--- src/rtl/matmul_feeder_pkg.sv ---
// Shared definitions for the matmul feeder: FSM state encodings and feed-length helper.
package matmul_feeder_pkg;

  localparam logic [1:0] ST_IDLE  = 2'd0;
  localparam logic [1:0] ST_FEED  = 2'd1;
  localparam logic [1:0] ST_DRAIN = 2'd2;
  localparam logic [1:0] ST_DONE  = 2'd3;

  // Skewed feed length: K products per lane plus the diagonal fill/flush of the array.
  function automatic int unsigned feed_cycles(input int unsigned k, input int unsigned max_dim);
    return k + 2 * (max_dim - 1);
  endfunction

endpackage

--- src/rtl/matmul_skew_sel.sv ---
// Picks the element a skewed lane presents at step t from one captured row (A) or column (B).
module matmul_skew_sel #(
  parameter int DATA_WIDTH = 8,
  parameter int MAX_DIM    = 4,
  parameter int T_W        = 4,
  parameter int DIM_W      = 2
) (
  input  logic [DATA_WIDTH*MAX_DIM-1:0] vec,
  input  logic [T_W-1:0]                t,
  input  logic [DIM_W-1:0]              lane_idx,
  input  logic [DIM_W:0]                k,
  input  logic                          in_bound,
  output logic [DATA_WIDTH-1:0]         elem
);

  logic [T_W:0]       rel;
  logic [DIM_W-1:0]   idx;
  logic               valid;

  // rel wraps negative (msb set) before the lane's diagonal start.
  assign rel   = {1'b0, t} - (T_W+1)'(lane_idx);
  assign idx   = rel[DIM_W-1:0];
  assign valid = in_bound && !rel[T_W] && (rel < (T_W+1)'(k));
  assign elem  = valid ? vec[idx*DATA_WIDTH +: DATA_WIDTH] : '0;

endmodule

--- src/rtl/matmul_feeder.sv ---
// Skews captured A rows and B columns into a systolic array; optional abort via MATMUL_FEEDER_ABORT_EN.
module matmul_feeder
  import matmul_feeder_pkg::*;
#(
  parameter int DATA_WIDTH = 8,
  parameter int BUS_WIDTH  = 32,
  localparam int MAX_DIM   = BUS_WIDTH / DATA_WIDTH,
  localparam int DIM_W     = $clog2(MAX_DIM)
) (
  input  logic                                  clk_i,
  input  logic                                  rst_n_i,
`ifdef MATMUL_FEEDER_ABORT_EN
  input  logic                                  abort_i,
`endif
  input  logic                                  start_i,
  input  logic [DIM_W-1:0]                      dim_n_i,
  input  logic [DIM_W-1:0]                      dim_k_i,
  input  logic [DIM_W-1:0]                      dim_m_i,
  input  logic [DATA_WIDTH*MAX_DIM*MAX_DIM-1:0] a_mat_i,
  input  logic [DATA_WIDTH*MAX_DIM*MAX_DIM-1:0] b_mat_i,
  output logic [DATA_WIDTH*MAX_DIM-1:0]         a_flat_o,
  output logic [DATA_WIDTH*MAX_DIM-1:0]         b_flat_o,
  output logic                                  start_operation_o,
  output logic                                  busy_o,
  output logic                                  done_o
);

  localparam int T_W    = $clog2(3 * MAX_DIM);
  localparam int LANE_W = DATA_WIDTH * MAX_DIM;
  localparam int MAT_W  = DATA_WIDTH * MAX_DIM * MAX_DIM;

  logic [1:0]         state;
  logic [T_W-1:0]     t, t_next, f_last;
  logic [MAT_W-1:0]   a_cap, b_cap, a_src, b_src;
  logic [DIM_W-1:0]   n_cap, k_cap, m_cap, n_src, k_src, m_src;
  logic [DIM_W:0]     k_cnt;
  logic               start_acc, abort_hit, feed_last, load_next;
  logic [LANE_W-1:0]  a_next, b_next;

  assign start_acc = (state == ST_IDLE) && start_i;

`ifdef MATMUL_FEEDER_ABORT_EN
  assign abort_hit = abort_i && ((state == ST_FEED) || (state == ST_DRAIN));
`else
  assign abort_hit = 1'b0;
`endif

  assign f_last    = T_W'(feed_cycles(32'(k_cap) + 1, MAX_DIM) - 1);
  assign feed_last = (state == ST_FEED) && (t == f_last);
  assign load_next = start_acc || ((state == ST_FEED) && !feed_last && !abort_hit);

  // Registered lanes must show step 0 on the first FEED cycle, so the start cycle selects from the live inputs.
  assign t_next = start_acc ? '0 : t + 1'b1;
  assign a_src  = start_acc ? a_mat_i : a_cap;
  assign b_src  = start_acc ? b_mat_i : b_cap;
  assign n_src  = start_acc ? dim_n_i : n_cap;
  assign k_src  = start_acc ? dim_k_i : k_cap;
  assign m_src  = start_acc ? dim_m_i : m_cap;
  assign k_cnt  = {1'b0, k_src} + (DIM_W+1)'(1);

  for (genvar i = 0; i < MAX_DIM; i++) begin : g_a_lane
    matmul_skew_sel #(.DATA_WIDTH(DATA_WIDTH), .MAX_DIM(MAX_DIM), .T_W(T_W), .DIM_W(DIM_W)) u_sel (
      .vec      (a_src[i*LANE_W +: LANE_W]),
      .t        (t_next),
      .lane_idx (DIM_W'(i)),
      .k        (k_cnt),
      .in_bound (DIM_W'(i) <= n_src),
      .elem     (a_next[i*DATA_WIDTH +: DATA_WIDTH])
    );
  end

  for (genvar j = 0; j < MAX_DIM; j++) begin : g_b_lane
    logic [LANE_W-1:0] col;
    for (genvar r = 0; r < MAX_DIM; r++) begin : g_col
      assign col[r*DATA_WIDTH +: DATA_WIDTH] = b_src[(r*MAX_DIM+j)*DATA_WIDTH +: DATA_WIDTH];
    end
    matmul_skew_sel #(.DATA_WIDTH(DATA_WIDTH), .MAX_DIM(MAX_DIM), .T_W(T_W), .DIM_W(DIM_W)) u_sel (
      .vec      (col),
      .t        (t_next),
      .lane_idx (DIM_W'(j)),
      .k        (k_cnt),
      .in_bound (DIM_W'(j) <= m_src),
      .elem     (b_next[j*DATA_WIDTH +: DATA_WIDTH])
    );
  end

  always_ff @(posedge clk_i or negedge rst_n_i) begin
    if (!rst_n_i) begin
      state    <= ST_IDLE;
      t        <= '0;
      a_cap    <= '0;
      b_cap    <= '0;
      n_cap    <= '0;
      k_cap    <= '0;
      m_cap    <= '0;
      a_flat_o <= '0;
      b_flat_o <= '0;
    end else begin
      a_flat_o <= load_next ? a_next : '0;
      b_flat_o <= load_next ? b_next : '0;
      case (state)
        ST_IDLE: begin
          if (start_i) begin
            state <= ST_FEED;
            t     <= '0;
            a_cap <= a_mat_i;
            b_cap <= b_mat_i;
            n_cap <= dim_n_i;
            k_cap <= dim_k_i;
            m_cap <= dim_m_i;
          end
        end
        ST_FEED: begin
          if (abort_hit) begin
            state <= ST_IDLE;
            t     <= '0;
          end else if (feed_last) begin
            state <= ST_DRAIN;
            t     <= '0;
          end else begin
            t <= t_next;
          end
        end
        ST_DRAIN: state <= abort_hit ? ST_IDLE : ST_DONE;
        default:  state <= ST_IDLE;
      endcase
    end
  end

  assign start_operation_o = (state == ST_FEED) || (state == ST_DRAIN);
  assign busy_o            = (state != ST_IDLE);
  assign done_o            = (state == ST_DONE);

endmodule

--- config.mk ---
export PLATFORM = asap7
export DESIGN_NAME = matmul_feeder
export DESIGN_NICKNAME = d
export VERILOG_FILES = /design/src/rtl/matmul_feeder_pkg.sv /design/src/rtl/matmul_skew_sel.sv /design/src/rtl/matmul_feeder.sv
export SDC_FILE = /design/constraint.sdc
export NUM_CORES = 1
export LEC_CHECK = 0
export BUFFER_PORTS_ARGS = -buffer_cell BUFx4_ASAP7_75t_R
export CAP_MARGIN = 20
export CORE_MARGIN = 1
export CORE_UTILIZATION = 45
export CORNER = BC
export DETAILED_ROUTE_END_ITERATION = 8
export PLACE_DENSITY = 0.71
export RECOVER_POWER = 100
export SYNTH_ARGS = -nofsm -noshare
export SYNTH_HDL_FRONTEND = slang
export SYNTH_SLANG_ARGS = --single-unit
export TNS_END_PERCENT = 5
--- constraint.sdc ---
# times in ps, capacitances in fF
create_clock -name clk_i -period 248 [get_ports clk_i]
set_clock_uncertainty 10 [all_clocks]
set_input_delay 37.2 -clock clk_i [delete_from_list [all_inputs] [get_ports clk_i]]
set_output_delay 37.2 -clock clk_i [all_outputs]
set_load 3 [all_outputs]
==> impl_results.md <==
- Num rows: 83
- Cell area after placement: 284 µm²
- Crit-path max FO: 44
- Post-synth cell types: 36
- Worst reg2reg startpoint: state[1]$_DFFE_PN0P_
- Worst R2R Path Depth: 7
- Critical path startpoint category: flip-flop
- TritonCTS Buffers: 18
- Max-slew violations: 0
- Synth Cell Area: 231 µm²
- DIE HEIGHT: 24.6 µm
- Drt drc: 0
- Failing checks: negative hold slack, negative setup slack
- Ys async rst share: 100%
- Reg2reg setup slack: -6 ps
- I/O Buffers: 331
- Setup violations, final: 15
- Post-route ant nets: 0
- Antenna Cells: 0
- CTS tree: done
- Outcome: finished, violations left
- Die Span X: 24.6 µm
- Gr ovfl total: 0
- Layout Cells excl Fill: 3008
- Leakage power: 171 nW
- Hold path startpoint: a_mat_i[82]
- Router iterations before antenna repair: 4
- Headroom to the max-slew limit: 47.4%
- Setup ws final: -5.69 ps
- Core ar.: 506 µm²
- FF-to-FF End: a_cap[68]$_DFFE_PN0P_
- Hold depth: 4
- CTS Root Buffer Type: BUFx8
- Proportion of layout cells with a drive suffix above 1: 46.1%
- Unrepaired setup endpoints after global routing: yes
- Leading area contributor after synthesis: DFFASRHQNx1
- Worst hold-check path type: in2reg
- Inst Count DP: 2291
- All-layer global routing usage: 11.4%
- Total Nets Final: 3097
- Die footprint: 607 µm²
- Largest net degree at the start of global routing: 47
- CP Class: reg2reg
- Critical Path RT: 294 ps
- Via count: 19500
- Top-count cell post-synth: DFFASRHQNx1
- Synth Flop Type: DFFASRHQNx1
- Hold Slack: -1.29 ps
- Initial Util: 45.6%
- PwrDens: 32500 nW/µm²
- Post-DP HPWL: 4.02 mm
- Tmin final: 254 ps
- Final Instance Area: 341 µm²
- Tightest Pin Transition: 168 ps
- WL/cell: 2.03 µm
- Via density: 6.48
- Final period util: 102%
- Pre-CTS WS: 1.25 ps
- Post-synth top cells: 332 x DFFASRHQNx1, 248 x NOR2x1, 242 x AO21x1
- Hold endpoint: a_cap[82]$_DFFE_PN0P_
- Max-cap violations: 0
- Synth top area cells: DFFASRHQNx1 55%, NOR2x1 9.4%, AO21x1 9.2%
- Top cell type's share of synthesized area: 54.6%
- Number of global-route vias before repair: 17700
- Max Fclk: 3940 MHz
- Maximum VDD drop: 12.1 mV
- FILL cells: 2302
- Element type at the critical path end: flip-flop
- GP Congestion: 0.569
- Initial drt markers: 431
- Post-Synthesis Mean Instance Area: 0.155 µm²
- Worst EP arrival: 299 ps
- Clk slew on worst S/H paths: 26 ps
- H-tree Lvls: 1
- #FFs+latches synth: 332
- Synth Instances: 1485
- I/O pins: 332
- Synth-to-layout area growth: 47.8%
- Global-route wire length before repair: 9.08 mm
- DRT Wirelength: 6.11 mm
- Clk Latency, worst-skew pair: 70 ps
- Max clock buf depth: 3
- Fin. Hold Viols: 1
- Sequential-to-total area share from yosys stat: 54.6%
- Yosys warns: 1
- CTS sink count: 332
==> kinds of logic after synthesis <==
group                    count (synthesis)  synth area share (%)
AO/OA/AOI/OAI                          425                  18.8
XOR/XNOR                                 8                 0.556
adder cells (fa/ha/maj)                  1                0.0569
buffers and inverters                  223                  6.68
flip-flops                             332                  54.6
other                                    1                0.0190
AND/OR/NAND/NOR                        495                  19.3
==> registers in the layout, summed over array words and instances, names as in the netlist <==
register	count
b_cap	128
n_cap	2
k_cap	2
m_cap	2
b_flat_o	32
a_flat_o	32
t	4
a_cap	128
state	2
==> worst max path at each step <==
stage | start | to | cells past startpoint
floorplan | state[1]$_DFFE_PN0P_ | a_flat_o[21]$_DFF_PN0_ | 8
global placement | state[0]$_DFFE_PN0P_ | a_flat_o[28]$_DFF_PN0_ | 6
detailed placement | state[0]$_DFFE_PN0P_ | a_flat_o[27]$_DFF_PN0_ | 6
CTS | state[1]$_DFFE_PN0P_ | start_operation_o | 3
global route | state[1]$_DFFE_PN0P_ | a_cap[68]$_DFFE_PN0P_ | 7
finish | state[1]$_DFFE_PN0P_ | a_cap[68]$_DFFE_PN0P_ | 7
==> area by class of cell <==
cell class | instances | area (µm²) | share of cell area (%)
Sequential cell | 332 | 126 | 36.9
Timing Repair Buffer | 1113 | 93.9 | 27.6
Multi-Input combinational cell | 929 | 89.5 | 26.3
Tie cell | 332 | 14.5 | 4.26
Clock buffer | 27 | 6.81 | 2.00
Tap cell | 166 | 4.84 | 1.42
Inverter | 106 | 4.67 | 1.37
Clock inverter | 3 | 0.744 | 0.218
==> power breakdown <==
group	internal, mW	switching (mW)
combinational	3.13	2.65
clock	0.769	0.701
sequential	3.23	0.612
==> layer usage <==
metal	part of all wire, %	routed length [µm]	up-vias	global-route usage (%)
M6	0	0	0	0
M3	52	3160	1375	24.3
M1	-	-	7334	-
M7	0	0	-	0
M5	4.3	260	0	3.04
M2	33	2000	10500	25.4
M4	11	689	250	3.01
==> layout by cell type (no fill, tap or decap), types with 7 or more instances in the layout <==
cell / count
BUFx3: 47
OAI21x1: 18
OAI22x1: 21
AO221x1: 22
DFFASRHQNx1: 332
OA211x2: 39
BUFx16f: 16
NOR2x1: 248
AND2x2: 29
INVx1: 104
AO32x1: 17
AND4x1: 21
AO21x2: 14
OA21x2: 34
BUFx4: 329
NAND2x1: 66
OR3x1: 65
TIEHIx1: 332
BUFx2: 707
BUFx8: 7
AND3x1: 36
BUFx6f: 29
OR2x2: 19
AO21x1: 242
OA22x2: 11
==> worst max-delay path, stage by stage (launching register included) <==
cell	delay [ps]
DFFASRHQNx1	60
AND3x4	30
BUFx6f	20
BUFx6f	27
BUFx6f	32
NOR2x1	13
AO21x1	14
BUFx2	13
==> stage by stage <==
step	setup TNS, ps	power (mW)	util [%]
6_report	-35.1	11.1	67.4
5_1_grt	-91.1	11.4	67.4
4_1_cts	0	10.9	64.4
3_5_place_dp	0	8.78	56.1
3_3_place_gp	0	8.73	56.1
2_1_floorplan	0	7.88	-
==> repair_timing <==
item                                    in CTS  in global routing
setup buffers                                1                  0
endpoints found under the hold margin      331                124
endpoints found under the setup margin       8                 64
resized for setup                            1                  7
hold buffers                               466                220
pin swaps                                    0                  0
(Power assumes the default switching activity.)
